==> src/rtl/pic_ack_sequencer.sv <==
// Interrupt acknowledge sequencer for an 8259A-style controller: IRR/ISR ownership,
// two-pulse INTA handshake, vector output and EOI/rotation. Optional feature macro: AUTO_EOI_EN.
module pic_ack_sequencer #(
  parameter int VECTOR_BASE_W = 5
) (
  input  logic                     clk,
  input  logic                     reset,
  input  logic [7:0]               ir_in,
  input  logic                     level_triggered,
  input  logic [VECTOR_BASE_W-1:0] vector_base,
  input  logic [7:0]               resolved_interrupt,
  input  logic                     inta_pulse,
  input  logic                     eoi_valid,
  input  logic                     eoi_specific,
  input  logic [2:0]               eoi_level,
  input  logic                     rotate_on_eoi,
  output logic [7:0]               interrupt_request_register,
  output logic [7:0]               in_service_register,
  output logic [7:0]               highest_level_in_service,
  output logic [2:0]               lowest_priority,
  output logic                     int_out,
  output logic [7:0]               data_out,
  output logic                     data_out_en
);

  typedef enum logic [1:0] {S_IDLE, S_PENDING, S_ACK1} state_t;

  state_t                   state_q, state_d;
  logic [7:0]               irr_q, irr_d;
  logic [7:0]               isr_q, isr_d;
  logic [7:0]               ir_prev_q;
  logic [2:0]               lowest_q, lowest_d;
  logic                     int_out_q, int_out_d;
  logic [7:0]               data_q, data_d;
  logic                     den_q, den_d;
  logic [2:0]               ack_level_q, ack_level_d;
  logic [VECTOR_BASE_W-1:0] vbase_q, vbase_d;
`ifdef AUTO_EOI_EN
  logic                     spurious_q, spurious_d;
`endif

  logic [7:0] hlis;
  logic       ack1_fire, ack2_fire, res_any;
  logic [2:0] res_idx;
  logic [7:0] set_mask, eoi_mask, auto_mask;
  logic       eoi_cleared;
  logic [2:0] eoi_lvl;

  // Index of the lowest set bit; 7 when nothing is set.
  function automatic logic [2:0] onehot_idx(input logic [7:0] v);
    logic [2:0] idx;
    idx = 3'd7;
    for (int i = 7; i >= 0; i--) begin
      if (v[i]) idx = 3'(i);
    end
    return idx;
  endfunction

  // Highest-priority ISR bit, scanning upward from lowest+1 with wrap.
  function automatic logic [7:0] highest_isr(input logic [7:0] isr, input logic [2:0] lowest);
    logic [7:0] r;
    logic       found;
    logic [2:0] idx;
    r     = 8'h00;
    found = 1'b0;
    for (int k = 1; k <= 8; k++) begin
      idx = lowest + 3'(k);
      if (!found && isr[idx]) begin
        r[idx] = 1'b1;
        found  = 1'b1;
      end
    end
    return r;
  endfunction

  always_comb begin
    hlis      = highest_isr(isr_q, lowest_q);
    res_any   = |resolved_interrupt;
    res_idx   = onehot_idx(resolved_interrupt);
    ack1_fire = (state_q == S_PENDING) && inta_pulse;
    ack2_fire = (state_q == S_ACK1) && inta_pulse;

    // EOI always looks at the ISR as it stood before this cycle's acknowledge.
    eoi_mask    = 8'h00;
    eoi_cleared = 1'b0;
    eoi_lvl     = 3'd0;
    if (eoi_valid) begin
      if (eoi_specific) begin
        if (isr_q[eoi_level]) begin
          eoi_mask[eoi_level] = 1'b1;
          eoi_cleared         = 1'b1;
          eoi_lvl             = eoi_level;
        end
      end else if (|isr_q) begin
        eoi_mask    = hlis;
        eoi_cleared = 1'b1;
        eoi_lvl     = onehot_idx(hlis);
      end
    end

    set_mask = 8'h00;
    if (ack1_fire && res_any) set_mask[res_idx] = 1'b1;

    auto_mask = 8'h00;
`ifdef AUTO_EOI_EN
    if (ack2_fire && !spurious_q) auto_mask[ack_level_q] = 1'b1;
`endif

    isr_d = (isr_q & ~(eoi_mask | auto_mask)) | set_mask;

    lowest_d = lowest_q;
`ifdef AUTO_EOI_EN
    if (ack2_fire && !spurious_q && rotate_on_eoi) lowest_d = ack_level_q;
`endif
    if (eoi_cleared && rotate_on_eoi) lowest_d = eoi_lvl;

    // Edge mode holds a request only while the line stays high after its rising edge.
    if (level_triggered) begin
      irr_d = ir_in;
    end else begin
      irr_d = ((irr_q | (ir_in & ~ir_prev_q)) & ir_in) & ~set_mask;
    end
  end

  always_comb begin
    state_d     = state_q;
    data_d      = data_q;
    den_d       = 1'b0;
    ack_level_d = ack_level_q;
    vbase_d     = vbase_q;
`ifdef AUTO_EOI_EN
    spurious_d  = spurious_q;
`endif
    case (state_q)
      S_IDLE: begin
        if (res_any) state_d = S_PENDING;
      end
      S_PENDING: begin
        if (inta_pulse) begin
          state_d     = S_ACK1;
          ack_level_d = res_any ? res_idx : 3'd7;
          vbase_d     = vector_base;
`ifdef AUTO_EOI_EN
          spurious_d  = !res_any;
`endif
        end
      end
      S_ACK1: begin
        if (inta_pulse) begin
          state_d = S_IDLE;
          data_d  = 8'({vbase_q, ack_level_q});
          den_d   = 1'b1;
        end
      end
      default: state_d = S_IDLE;
    endcase
    int_out_d = (state_d == S_PENDING);
  end

  always_ff @(posedge clk) begin
    if (reset) begin
      state_q   <= S_IDLE;
      irr_q     <= 8'h00;
      isr_q     <= 8'h00;
      ir_prev_q <= 8'h00;
      lowest_q  <= 3'd7;
      int_out_q <= 1'b0;
      data_q    <= 8'h00;
      den_q     <= 1'b0;
    end else begin
      state_q   <= state_d;
      irr_q     <= irr_d;
      isr_q     <= isr_d;
      ir_prev_q <= ir_in;
      lowest_q  <= lowest_d;
      int_out_q <= int_out_d;
      data_q    <= data_d;
      den_q     <= den_d;
    end
  end

  always_ff @(posedge clk) begin
    ack_level_q <= ack_level_d;
    vbase_q     <= vbase_d;
`ifdef AUTO_EOI_EN
    spurious_q  <= spurious_d;
`endif
  end

  assign interrupt_request_register = irr_q;
  assign in_service_register        = isr_q;
  assign highest_level_in_service   = hlis;
  assign lowest_priority            = lowest_q;
  assign int_out                    = int_out_q;
  assign data_out                   = data_q;
  assign data_out_en                = den_q;

endmodule

==> config.mk <==
export PLATFORM = ihp-sg13g2
export DESIGN_NAME = pic_ack_sequencer
export DESIGN_NICKNAME = d
export VERILOG_FILES = /design/src/rtl/pic_ack_sequencer.sv
export SDC_FILE = /design/constraint.sdc
export NUM_CORES = 1
export LEC_CHECK = 0
export ABC_AREA = 1
export BUFFER_PORTS_ARGS = -buffer_cell sg13g2_buf_2
export CELL_PAD_IN_SITES_DETAIL_PLACEMENT = 0
export CELL_PAD_IN_SITES_GLOBAL_PLACEMENT = 1
export CORE_ASPECT_RATIO = 1.5
export CORE_MARGIN = 20
export CORE_UTILIZATION = 43
export CTS_CLUSTER_DIAMETER = 60
export CTS_CLUSTER_SIZE = 4
export DETAILED_ROUTE_END_ITERATION = 7
export HOLD_SLACK_MARGIN = 0.05
export PLACE_DENSITY = 0.83
export SYNTH_ARGS = -nofsm -noshare
export SYNTH_HDL_FRONTEND = slang
export SYNTH_SLANG_ARGS = --single-unit
==> constraint.sdc <==
create_clock -name clk -period 2.6 [get_ports clk]
set_clock_uncertainty 0.2 [all_clocks]
set_input_delay 0 -clock clk [delete_from_list [all_inputs] [get_ports clk]]
set_output_delay 0 -clock clk [all_outputs]
set_load 0.01 [all_outputs]
==> ihp-sg13g2_excerpts/config.mk <==
# Excerpt of ihp-sg13g2/config.mk
# The design's config.mk overrides what is set with ?=.
export DONT_USE_CELLS += \
sg13g2_lgcp_1 \
sg13g2_sighold \
sg13g2_slgcp_1 \
sg13g2_dfrbp_2
export IO_PLACER_V ?= Metal2
export IO_PLACER_H ?= Metal3
export MIN_ROUTING_LAYER    ?= Metal2
export MAX_ROUTING_LAYER    ?= Metal5
==> ihp-sg13g2_excerpts/tech.lef <==
# Excerpt of ihp-sg13g2/lef/sg13g2_tech.lef
LAYER Metal1
  TYPE ROUTING ;
  DIRECTION HORIZONTAL ;
  PITCH 0.42 ;
  WIDTH 0.16 ;
END Metal1
LAYER Metal2
  TYPE ROUTING ;
  DIRECTION VERTICAL ;
  PITCH 0.48 ;
  WIDTH 0.20 ;
END Metal2
LAYER Metal3
  TYPE ROUTING ;
  DIRECTION HORIZONTAL ;
  PITCH 0.42 ;
  WIDTH 0.20 ;
END Metal3
LAYER Metal4
  TYPE ROUTING ;
  DIRECTION VERTICAL ;
  PITCH 0.48 ;
  WIDTH 0.20 ;
END Metal4
LAYER Metal5
  TYPE ROUTING ;
  DIRECTION HORIZONTAL ;
  PITCH 0.42 ;
  WIDTH 0.20 ;
END Metal5
# Excerpt of ihp-sg13g2/lef/sg13g2_stdcell.lef
SITE CoreSite
  CLASS CORE ;
  SIZE 0.48 BY 3.78 ;
END CoreSite
==> ihp-sg13g2_excerpts/setRC.tcl <==
# Excerpt of ihp-sg13g2/setRC.tcl
# Resistance in kohm and capacitance in pF, per um of wire. Final timing uses extracted values instead.
set_layer_rc -layer Metal2 -resistance 2.53519E-03 -capacitance 1.69121E-04
set_layer_rc -layer Metal3 -resistance 1.54329E-03 -capacitance 1.82832E-04
set_layer_rc -layer Metal4 -resistance 6.31424E-04 -capacitance 1.66454E-04
set_layer_rc -layer Metal5 -resistance 6.84051E-04 -capacitance 8.57431E-05
set_wire_rc -signal -resistance 2.07259E-03 -capacitance 1.73072E-04
set_wire_rc -clock -resistance 2.48603E-03 -capacitance 1.44812E-04
==> ihp-sg13g2_excerpts/cells.lib <==
/* An excerpt, not the whole library; the values are those that the flow read. Cells: for some kinds
   of gate, the type with the most total area after synthesis of the first run. It also covers part
   of the worst setup path after synthesis of the first run. Some of that path's arcs have their
   delay table, in full. Everything else is left out. */
/* ihp-sg13g2/lib/sg13g2_stdcell_typ_1p20V_25C.lib */
library (sg13g2_stdcell_typ_1p20V_25C) {
  delay_model : table_lookup;
  capacitive_load_unit (1,pf);
  leakage_power_unit : "1pW";
  time_unit : "1ns";
  voltage_unit : "1V";
  nom_temperature : 25;
  nom_voltage : 1.2;
  operating_conditions (sg13g2_stdcell_typ_1p20V_25C) {
    process : 1;
    temperature : 25;
    voltage : 1.2;
  }
  lu_table_template (TIMING_DELAY_7x7ds1) {
    variable_1 : input_net_transition;
    variable_2 : total_output_net_capacitance;
  }
  cell (sg13g2_a21oi_1) {
    area : 9.072;
    cell_leakage_power : 114.477;
    pin (Y) {
      direction : "output";
      function : "!((A1*A2)+B1)";
    }
    pin (A1) {
      direction : "input";
      capacitance : 0.00301392;
      rise_capacitance : 0.00298592;
      fall_capacitance : 0.00304192;
    }
    pin (A2) {
      direction : "input";
      capacitance : 0.00304949;
      rise_capacitance : 0.00309582;
      fall_capacitance : 0.00300316;
    }
    pin (B1) {
      direction : "input";
      capacitance : 0.00287829;
      rise_capacitance : 0.0029488;
      fall_capacitance : 0.00280779;
    }
  }
  cell (sg13g2_buf_8) {
    area : 23.5872;
    pin (X) {
      direction : "output";
      function : "A";
      timing () {
        related_pin : "A";
        timing_sense : positive_unate;
        timing_type : combinational;
        cell_rise (TIMING_DELAY_7x7ds1) {
          index_1 ("0.0186, 0.0966, 0.174, 0.3294, 0.6408, 1.263, 2.5074");
          index_2 ("0.001, 0.1872, 0.312, 0.5184, 0.864, 1.44, 2.4");
          values ( \
            "0.0558704, 0.128711, 0.172578, 0.244419, 0.365035, 0.565099, 0.898737", \
            "0.0936785, 0.167695, 0.211413, 0.283443, 0.403843, 0.604508, 0.938082", \
            "0.118276, 0.194256, 0.23788, 0.309986, 0.430223, 0.630608, 0.964049", \
            "0.153844, 0.234287, 0.277558, 0.348997, 0.468887, 0.668695, 1.00243", \
            "0.202884, 0.292883, 0.335451, 0.406911, 0.526009, 0.725633, 1.05896", \
            "0.269509, 0.377137, 0.419155, 0.489546, 0.608051, 0.806617, 1.13888", \
            "0.359444, 0.487487, 0.536873, 0.606497, 0.725066, 0.923544, 1.25452" \
          );
        }
      }
    }
    pin (A) {
      direction : "input";
      capacitance : 0.00856578;
      rise_capacitance : 0.00870885;
      fall_capacitance : 0.00842272;
    }
  }
  cell (sg13g2_dfrbpq_1) {
    area : 48.9888;
    cell_leakage_power : 510.516;
    pin (Q) {
      direction : "output";
      function : "IQ";
    }
    pin (CLK) {
      direction : "input";
      capacitance : 0.00276968;
      rise_capacitance : 0.00296935;
      fall_capacitance : 0.00253673;
    }
    pin (D) {
      direction : "input";
      capacitance : 0.00141962;
      rise_capacitance : 0.00140953;
      fall_capacitance : 0.00142972;
    }
    pin (RESET_B) {
      direction : "input";
      capacitance : 0.00508666;
      rise_capacitance : 0.00509659;
      fall_capacitance : 0.00507838;
    }
    ff (IQ,IQN) {
      clear : "RESET_B'";
      clocked_on : "CLK";
      next_state : "D";
    }
  }
  cell (sg13g2_inv_1) {
    area : 5.4432;
    cell_leakage_power : 63.0032;
    pin (Y) {
      direction : "output";
      function : "!(A)";
    }
    pin (A) {
      direction : "input";
      capacitance : 0.00286745;
      rise_capacitance : 0.0029192;
      fall_capacitance : 0.00281571;
    }
  }
  cell (sg13g2_nand2_1) {
    area : 7.2576;
    cell_leakage_power : 81.2456;
    pin (Y) {
      direction : "output";
      function : "!(A*B)";
      timing () {
        related_pin : "A";
        timing_sense : negative_unate;
        timing_type : combinational;
        cell_rise (TIMING_DELAY_7x7ds1) {
          index_1 ("0.0186, 0.0966, 0.174, 0.3294, 0.6408, 1.263, 2.5074");
          index_2 ("0.001, 0.0234, 0.039, 0.0648, 0.108, 0.18, 0.3");
          values ( \
            "0.022718, 0.0868603, 0.130096, 0.20142, 0.320847, 0.520133, 0.85146", \
            "0.0437056, 0.129513, 0.174291, 0.246105, 0.365471, 0.565524, 0.89649", \
            "0.0541793, 0.163308, 0.213434, 0.287968, 0.407899, 0.606988, 0.938816", \
            "0.0673349, 0.215685, 0.278617, 0.36541, 0.493274, 0.695091, 1.0268", \
            "0.0822709, 0.29173, 0.37664, 0.49014, 0.644312, 0.865312, 1.20561", \
            "0.0964593, 0.388683, 0.511224, 0.665425, 0.871485, 1.1448, 1.53076", \
            "0.10454, 0.507495, 0.681373, 0.905076, 1.19194, 1.56387, 2.05647" \
          );
        }
      }
    }
    pin (A) {
      direction : "input";
      capacitance : 0.00288593;
      rise_capacitance : 0.00292764;
      fall_capacitance : 0.00284422;
    }
    pin (B) {
      direction : "input";
      capacitance : 0.00297812;
      rise_capacitance : 0.00309603;
      fall_capacitance : 0.0028602;
    }
  }
  cell (sg13g2_nor2_1) {
    area : 7.2576;
    cell_leakage_power : 82.9235;
    pin (Y) {
      direction : "output";
      function : "!(A+B)";
    }
    pin (A) {
      direction : "input";
      capacitance : 0.00304068;
      rise_capacitance : 0.00301218;
      fall_capacitance : 0.00306918;
    }
    pin (B) {
      direction : "input";
      capacitance : 0.00291906;
      rise_capacitance : 0.00299277;
      fall_capacitance : 0.00284534;
    }
  }
}
# == Yosys cells after proc, flatten, opt, wreduce, memory -nomap -nowiden ==
# Index checks and enable logic that the tools add are counted.
# totals
in_bits,31
ff_bits,47
wordCells,176
out_inout_bits,37
# classes
n_reduce_logical,33
add_sub_neg,7
n_eq_ne,3
muxes,86
n_bitwise,17
order_cmp,20
# op_table
cell,count
8-bit two-way mux,14
8-bit OR,9
3-bit two-way mux,16
3-bit by 4-bit less-than comparator with 1-bit output (second input constant),10
1-bit two-way mux,33
8-bit AND,4
1-bit demux with 3-bit select,10
3-bit by 1-bit greater-or-equal comparator with 1-bit output (second input constant),10
1-bit binary-select mux with 3-bit select,9
8-bit inverter,3
1-bit logical AND,20
8-bit OR reduction,2
3-bit adder (second input constant),4
1-bit logical NOT,7
3-bit by 2-bit adder with 3-bit output (second input constant),2
2-bit two-way mux,3
2-bit one-hot mux with 3 select lines,1
2-bit by 1-bit == test with 1-bit output (second input constant),2
2-bit AND reduction,2
3-bit by 1-bit adder with 3-bit output (second input constant),1
2-bit == test (second input constant),1
2-bit logical NOT,1
2-bit OR reduction,1
1-bit inverter,1

# == Longest topological paths before layout ==
# Gate-level depths: netlist of the first run.
# depth
word_depth,35
mapped_depth,22
depth_no_buf,19

# == Worst setup path before layout of the first run ==
# OpenSTA, ideal clock, no wires.
# synth_timing
path_type,register -> register
startpoint,register lowest_q[0] (netlist: lowest_priority[0])
endpoint,register isr_q[2] (netlist: in_service_register[2])
synth_period_minus_slack_ps,2013
setup_slack_ps,587
arrival_ps,1686
setup_ps,128
n_path_buf,5
required_ps,2272
path_stages_with_launch,20
cell_sequence,dfrbpq_1 -> buf_16 -> xor2_1 -> nand2_1 -> nand3_1 -> nand2_2 -> buf_8 -> nor2_2 -> nand4_1 -> buf_4 -> nor2b_2 -> buf_8 -> buf_16 -> nand3_1 -> nand3_1 -> nand2_1 -> nand2_1 -> nand2_2 -> nand2_2 -> a21oi_2
# synth_via
elab_chain_cells,31
elab_cells_between_ends,105
classes_between,add/sub (7); order compare (16); mux (50); bitwise (10); reduce/logical (22)
# synth_rtl
element,line_no,source
from (decl),32,"logic [2:0] lowest_q, lowest_d;"
from (signal assigned),175,lowest_q <= lowest_d;
branches (longest 24 deep; another with 3-bit by 4-bit less-than comparator with 1-bit output),--,
8-bit two-way mux (*),68,if (!found && isr[idx]) begin
via highest_level_in_service[2],19,"output logic [7:0] highest_level_in_service,"
8-bit two-way mux (*),94,end else if (|isr_q) begin
8-bit two-way mux (*),88,if (eoi_specific) begin
8-bit two-way mux (*),87,if (eoi_valid) begin
8-bit inverter (*),109,isr_d = (isr_q & ~(eoi_mask | auto_mask)) | set_mask;
8-bit AND (*),109,
8-bit OR (*),109,
to (signal assigned),173,isr_q <= isr_d;
to (decl),30,"logic [7:0] isr_q, isr_d;"
# Mark *: on every way through the listed nets, which the timed path passes. The select of a mux whose other input is x is not followed.
# A chain may end at the register's enable or synchronous reset.

# == Worst setup path in the final report of the first run ==
# layout_timing
startpoint,register lowest_q[0] (netlist: lowest_priority[0])
endpoint,register isr_q[4] (netlist: in_service_register[4])
# layout_via
elab_chain_cells,31
elab_cells_between_ends,105
classes_between,add/sub (7); order compare (16); mux (50); bitwise (10); reduce/logical (22)
# layout_rtl
element,line_no
branches (longest 24 deep; another with 3-bit by 4-bit less-than comparator with 1-bit output),--
8-bit two-way mux (*),68
8-bit two-way mux (*),94
8-bit two-way mux (*),88
8-bit two-way mux (*),87
8-bit inverter (*),109
8-bit AND (*),109
8-bit OR (*),109
# Every way passes the cells marked *. The select of a mux whose other input is x is not followed.

# == The excerpt's cells in the synthesized netlist of the first run ==
# synth_cells_by_type
cell,count,total_area_um2
dfrbpq_1,46,2253.5
nand2_1,119,863.7
nor2_1,48,348.4
a21oi_1,31,281.2
inv_1,43,234.1
buf_8,6,141.5
types not in the excerpt (27),207,2137.2
total,500,6259.6

# == Cell delays on the worst setup path before layout of the first run ==
# OpenSTA, ideal clock, no wires.
# synth_path_start
path_type,register -> register
launch_clock_arrival_ns,0.0000
# synth_path_arcs
cell,arc,edge_in_out,in_slew_ns,fanout,load_pF,arc_delay_ns,out_arrival_ns
dfrbpq_1,CLK -> Q,rise -> rise,0.0000,3,0.0331,0.2394,0.2394
buf_16,A -> X,rise -> rise,0.1420,10,0.0412,0.1162,0.3556
xor2_1,A -> X,rise -> rise,0.0299,4,0.0122,0.1441,0.4997
nand2_1,B -> Y,rise -> fall,0.1284,3,0.0085,0.1034,0.6030
nand3_1,A -> Y,fall -> rise,0.0712,1,0.0060,0.0586,0.6616
nand2_2,B -> Y,rise -> fall,0.0511,1,0.0084,0.0605,0.7221
buf_8,A -> X,fall -> fall,0.0428,10,0.0336,0.0861,0.8082
nor2_2,B -> Y,fall -> rise,0.0288,2,0.0116,0.0669,0.8752
nand4_1,A -> Y,rise -> fall,0.0676,1,0.0036,0.0944,0.9696
buf_4,A -> X,fall -> fall,0.0840,9,0.0281,0.1128,1.0824
nor2b_2,A -> Y,fall -> rise,0.0380,1,0.0087,0.0594,1.1418
buf_8,A -> X,rise -> rise,0.0569,7,0.0348,0.0878,1.2295
buf_16,A -> X,rise -> rise,0.0323,10,0.0292,0.0682,1.2977
nand3_1,A -> Y,rise -> fall,0.0219,1,0.0029,0.0564,1.3540
nand3_1,C -> Y,fall -> rise,0.0590,3,0.0187,0.1035,1.4575
nand2_1,A -> Y,rise -> fall,0.0998,1,0.0028,0.0628,1.5204
nand2_1,A -> Y,fall -> rise,0.0441,1,0.0057,0.0445,1.5648
nand2_2,A -> Y,rise -> fall,0.0420,1,0.0055,0.0445,1.6094
nand2_2,A -> Y,fall -> rise,0.0363,1,0.0058,0.0321,1.6414
a21oi_2,A1 -> Y,rise -> fall,0.0387,1,0.0014,0.0442,1.6856
# synth_capture
arrival_ns,1.6856
required_ns,2.2723
setup_slack_ns,0.5867

==> results of run 1 <==
[tightest hold or removal path, cell delays in order]
cell and delay, ps:
buf_2 80, inv_1 50, or3_1 110, nand2_1 90
nand2_1 60, nand2_2 40
[placed cells by master (no fill, tap or decap), drive strengths merged]
cell type / n
nand2: 134
buf: 101
nand3: 60
nor2: 55
inv: 49
dfrbpq: 46
tiehi: 46
dlygate4sd3: 35
a21oi: 35
nor2b: 32
nor3: 20
o21ai: 14
nand2b: 12
mux2: 6
xnor2: 4
a22oi: 3
nand4: 2
and3: 2
a221oi: 2
nand3b: 2
nor4: 2
xor2: 1
or2: 1
or3: 1
[cell families (layout without fill, tap and decap cells)]
logic type	Yosys count	in the layout	synth area share (%)
xor gates and xnor gates	5	5	1.159
other	1	46	0.1159
DFF	46	46	36.00
and+or+nand+nor	323	323	43.19
AOI/OAI and AO/OA	54	54	8.433
muxes	6	6	1.739
buffers and inverters	65	185	9.362
[state kept, by name (all words and copies together) (netlist names)]
signal,cells
data_out,8
in_service_register,8
interrupt_request_register,8
ir_prev_q,8
vbase_q,5
ack_level_q,3
lowest_priority,3
data_out_en,1
int_out,1
state_q,1
[area by class of cell]
cell class	instances	area (µm²)	area share, %
clock inverter	2	10.89	0.1387
timing repair buffer	127	1361	17.34
clock buffer	9	212.3	2.705
inverter	47	263.1	3.353
multi-input combinational	388	3413	43.49
tie	46	333.8	4.254
sequential	46	2253	28.72
[per-layer routing]
metal	share of wire [%]	global-route usage [%]
Metal4	6.7	0.4056
Metal2	59	23.99
Metal5	0	0
Metal3	34	9.008
[worst paths after layout]
check | to | slack (ps) | depth (start not counted)
max | in_service_register[4]$_SDFF_PP0_ | 240 | 21
min | lowest_priority[2]$_SDFFE_PP1P_ | 90 | 6
min reg2reg | data_out[3]$_SDFFE_PP0P_ | 90 | 2
max reg2reg | in_service_register[4]$_SDFF_PP0_ | 240 | 21
[through the flow]
step                      setup WS [ps]  power (mW)  cells  area [µm²]  hold slack, ps
after floorplan                   586.7       1.281    545        6586          -140.6
after global placement            212.3       1.325    616        7031          -57.88
after detailed placement          197.9       1.330    616        7031          -58.30
after CTS                         180.1       1.794    662        7826           73.16
after global routing              23.37       1.864    665        7847           105.5
final                             236.3       1.789    665        7847           85.55
[power groups by stage]
stage / logic (mW) / registers [mW] / clock network (mW)
floorplan: 0.250 / 1.03 / 0
global placement: 0.293 / 1.03 / 0
detailed placement: 0.296 / 1.03 / 0
CTS: 0.329 / 1.03 / 0.439
global route: 0.371 / 1.03 / 0.464
finish: 0.335 / 1.03 / 0.428
[what timing repair did]
item                                    in CTS  in global routing
endpoints found under the setup margin       0                  1
hold endpoints to repair                    45                  0
resized for setup                            0                  0
setup buffers                                0                  3
hold buffers                                35                  0
==> flow_metrics.tcl, run 1 <==
set metrics [dict create \
    yosys.cell_types.count 33 \
    switching_power_uw 385.2 \
    synth_top_area_share_pct 36.00 \
    synth-seq-cells 46 \
    cp_cell_sequence "buf_1, nand2_1, inv_1, nor2_1, nand2_1, nand3_1, nand2_2, buf_1, nor3_1, nor2b_1, nand2_1, nor2_2, nand2_1, nor2_1, nand3_1, buf_1, nand2_1, nand2_1, nand2_1, nand2_1, a21oi_1" \
    grt_setup_unrepaired "false" \
    grt_first_pass_wirelength_mm 23.16 \
    grt_use_total_pct 7.866 \
    required_ps 2440 \
    drive_above_1_share_pct 16.24 \
    path_common_cell "nand2_1" \
    path_class "flop to flop" \
    seqPwrFrac_pct 57.3 \
    grt_max_degree 9 \
    final_antenna_net_count 0 \
    synth_area_mm2 0.006260 \
    clock.fmax_mhz 423.1 \
    maxSlewHeadroom_pct 84.49 \
    finalMaxSlewViolations 0 \
    rows 38 \
    cp.arrival_ps 2210 \
    p_clk_share_pct 23.9 \
    critPathTopFamily "simple AND/OR/NAND/NOR gates" \
    synth.avg_cell_area_um2 12.52 \
    grt_pass1_vias 3522 \
    min_path_type "input port to flop" \
    final.setup.tns_ps 0 \
    cts_root_buffer "buf_8" \
    final_nets 696 \
    start_kind "flop" \
    drt_iter0_drc 195 \
    path_max_fanout 8 \
    ys_seq_area_share_pct 36.00 \
    dr_wl_metal3_mm 5.053 \
    end_kind "flop" \
    tightest_slew_ps 388.8 \
    synthFlopType "dfrbpq_1" \
    cts_tree "done" \
    core_area_mm2 0.01407 \
    netlist_instances 500 \
    synth_top_cell_by_area "dfrbpq_1" \
    startpoint "lowest_priority[0]$_SDFFE_PP1P_" \
    finalCriticalPeriod_ps 2364 \
    antenna_cells 0 \
    routed-wl-metal4_um 990 \
    synth_most_common_cell "nand2_1" \
    crit_slowest_cell "dfrbpq_1" \
    final_util_pct 55.79 \
    die_y_um 187.8 \
    worstSkewPairLatency_ps 170 \
    peakVddDrop_v 0.004361 \
    firstDrtPassIters 4 \
    die_area_mm2 0.02601 \
    grt-ovfl-total 0 \
    status "complete, no violations" \
    yosysWarnings 1 \
    die_w_um 138.5 \
    via_per_inst 5.540 \
    setup_viol_count_final 0 \
    synth_area_leaders "dfrbpq_1, nand2_1, nand3_1" \
    globalplace.congestion 0.5308 \
    power_leakage_nw 422.6 \
    worst_r2r_startpoint "lowest_priority[0]$_SDFFE_PP1P_" \
    clk_pin_slew_ps 30 \
    fanout_violations 0 \
    antenna_found_initial 0 \
    wire_per_inst_um 22.14 \
    numPortBuffers 67 \
    via_count 3684 \
    syn2layout_area_growth_pct 25.36 \
    min_period_over_period_pct 90.91 \
    start_util_pct 44.50 \
    route.detailed.drc 0 \
    max_cap_violations 0 \
    fill_cells 847 \
    combPwrFrac_pct 18.7 \
    p_int_mw 1.403 \
    wl_metal2_mm 8.683 \
    cp_num_buf_inv 4 \
    powerDensity_mw_per_mm2 228.0 \
    nWellTaps 0 \
    crit_path_max_incr_delay_ps 260 \
    swShare_pct 21.53 \
    cts_buffers 9 \
    cts.sinks 46 \
    h-tree-depth 3 \
    netlist_top_cells_count "nand2_1, nand3_1, nor2_1, dfrbpq_1, inv_1" \
    place_hpwl_mm 12.17 \
    worstHoldStart "eoi_specific" \
    pin_count 68 \
    hold_viol_final 0 \
    cts.path.max_buffers 2 \
    drt-total-wl_mm 14.73 \
]
Note: power is estimated with default switching activity, not from simulation.
==> run 2, diff against run 1 <==
--- a/config.mk
+++ b/config.mk
@@ -16,7 +16,7 @@
 export CTS_CLUSTER_SIZE = 4
 export DETAILED_ROUTE_END_ITERATION = 7
 export HOLD_SLACK_MARGIN = 0.05
-export PLACE_DENSITY = 0.83
+export PLACE_DENSITY_LB_ADDON = 0.1
 export SYNTH_ARGS = -nofsm -noshare
 export SYNTH_HDL_FRONTEND = slang
 export SYNTH_SLANG_ARGS = --single-unit
==> flow_metrics.tcl, run 2 (synthesis gave the netlist of run 1 again) <==
set metrics [dict create \
    status "complete, no violations" \
    start_kind "flop" \
    layout_common_cells "nand2_1, buf_2, nand3_1" \
    place_hpwl_mm 12.42 \
    cp_cell_sequence "buf_2, xor2_1, nand2_1, nand3_1, nand2_2, buf_1, inv_2, nor2_1, nor2_1, nand2_1, nor2_1, nand2_1, nor2_1, nand3_1, buf_1, nor2_1, nand2_1, nand2_1, nand2_1, nand2_2" \
    nWellTaps 0 \
    combPwrFrac_pct 18.9 \
    firstDrtPassIters 4 \
    switching_power_uw 381.2 \
    crit_slowest_cell "dfrbpq_1" \
    start_util_pct 44.50 \
    peakVddDrop_v 0.007169 \
    required_ps 2450 \
    cts_tree "done" \
    globalplace.congestion 0.5410 \
    startpoint "lowest_priority[0]$_SDFFE_PP1P_" \
    syn2layout_area_growth_pct 26.46 \
    crit_path_max_incr_delay_ps 270 \
    final_nets 699 \
    fill_cells 859 \
    cts_root_buffer "buf_8" \
    grt_use_total_pct 7.885 \
    drive_above_1_share_pct 16.32 \
    setup_ws_ps 219.0 \
    die_w_um 138.5 \
    worstSkewPairLatency_ps 170 \
    cts.sinks 46 \
    h-tree-depth 3 \
    pin_count 68 \
    finalMaxSlewViolations 0 \
    core_area_mm2 0.01407 \
    antenna_found_initial 0 \
    power_leakage_nw 417.3 \
    min_path_type "input port to flop" \
    cts_buffers 9 \
    seqPwrFrac_pct 57.5 \
    numPortBuffers 67 \
    fanout_violations 0 \
    worst_r2r_startpoint "lowest_priority[0]$_SDFFE_PP1P_" \
    worstHoldStart "eoi_valid" \
    clk_pin_slew_ps 30 \
    tightest_slew_ps 402.1 \
    final.setup.tns_ps 0 \
    powerDensity_mw_per_mm2 225.6 \
    path_common_cell "nand2_1" \
    die_area_mm2 0.02601 \
    cp_num_buf_inv 4 \
    path_max_fanout 8 \
    rows 38 \
    swShare_pct 21.35 \
    grt_first_pass_wirelength_mm 23.28 \
    route.detailed.drc 0 \
    final_common_cell "nand2_1" \
    end_kind "flop" \
    cp.arrival_ps 2240 \
    drt-total-wl_mm 14.91 \
    dp_worst_setup_slack_ps 164.3 \
    setup_viol_count_final 0 \
    hold_viol_final 0 \
    finalCriticalPeriod_ps 2381 \
    maxSlewHeadroom_pct 83.96 \
    critPathTopFamily "simple AND/OR/NAND/NOR gates" \
    final_antenna_net_count 0 \
    seqCellArea_mm2 0.002253 \
    via_per_inst 5.512 \
    grt_pass1_vias 3561 \
    grt-ovfl-total 0 \
    hold_slack_ps 75.06 \
    max_cap_violations 0 \
    p_clk_share_pct 23.7 \
    antenna_cells 0 \
    grt_max_degree 9 \
    drt_iter0_drc 172 \
    final_util_pct 56.28 \
    totalPowerFinal_mw 1.786 \
    multi_input_area_mm2 0.003413 \
    path_class "flop to flop" \
    cts.path.max_buffers 2 \
    via_count 3682 \
    wire_per_inst_um 22.32 \
    clock.fmax_mhz 420.0 \
    die_y_um 187.8 \
    p_int_mw 1.404 \
    min_period_over_period_pct 91.58 \
]
run 2: what timing repair did:
item | 4_1_cts | 5_1_grt
setup buffers | 0 | 3
hold buffers | 40 | 0
endpoints found under the hold margin | 38 | 0
endpoints found under the setup margin | 0 | 4
resized for setup | 0 | 1
run 2: path summary, 6_finish.rpt:
path                                       end  slack, ps  cells after the start
max            lowest_priority[2]$_SDFFE_PP1P_        220                     20
min          in_service_register[2]$_SDFF_PP0_         80                      5
max reg2reg    lowest_priority[2]$_SDFFE_PP1P_        220                     20
min reg2reg           data_out[4]$_SDFFE_PP0P_         90                      2
run 2: layout make-up:
| class | count | share of cell area (%) |
|---|---|---|
| clock buffer | 9 | 2.682 |
| clock inverter | 2 | 0.1375 |
| inverter | 47 | 3.323 |
| multi-input combinational | 388 | 43.11 |
| sequential | 46 | 28.47 |
| tie | 46 | 4.217 |
| timing repair buffer | 130 | 18.06 |
run 2: through the flow:
step                      cells  area (µm²)
after floorplan             545        6586
after global placement      614        7016
after detailed placement    614        7016
after CTS                   665        7893
after global routing        668        7916
final                       668        7916
run 2: power by group through the flow:
stage	Clock (mW)	Sequential [mW]	Combinational, mW
final	0.423	1.03	0.337
after global routing	0.458	1.03	0.376
after CTS	0.435	1.03	0.332
after detailed placement	0	1.03	0.297
after global placement	0	1.03	0.294
after floorplan	0	1.03	0.250
run 2: per-layer routing:
layer	track usage [%]	wire length [µm]
Metal2	23.54	8951
Metal3	8.994	4828
Metal4	0.9524	1129
Metal5	0	1
run 2: worst register-to-register path, delay by kind of cell, from the launching register on:
family,cells,stage delay (ps)
xor gates and xnor gates,1,180
DFF,1,270
buffers and inverters,4,510
and+or+nand+nor,15,1120
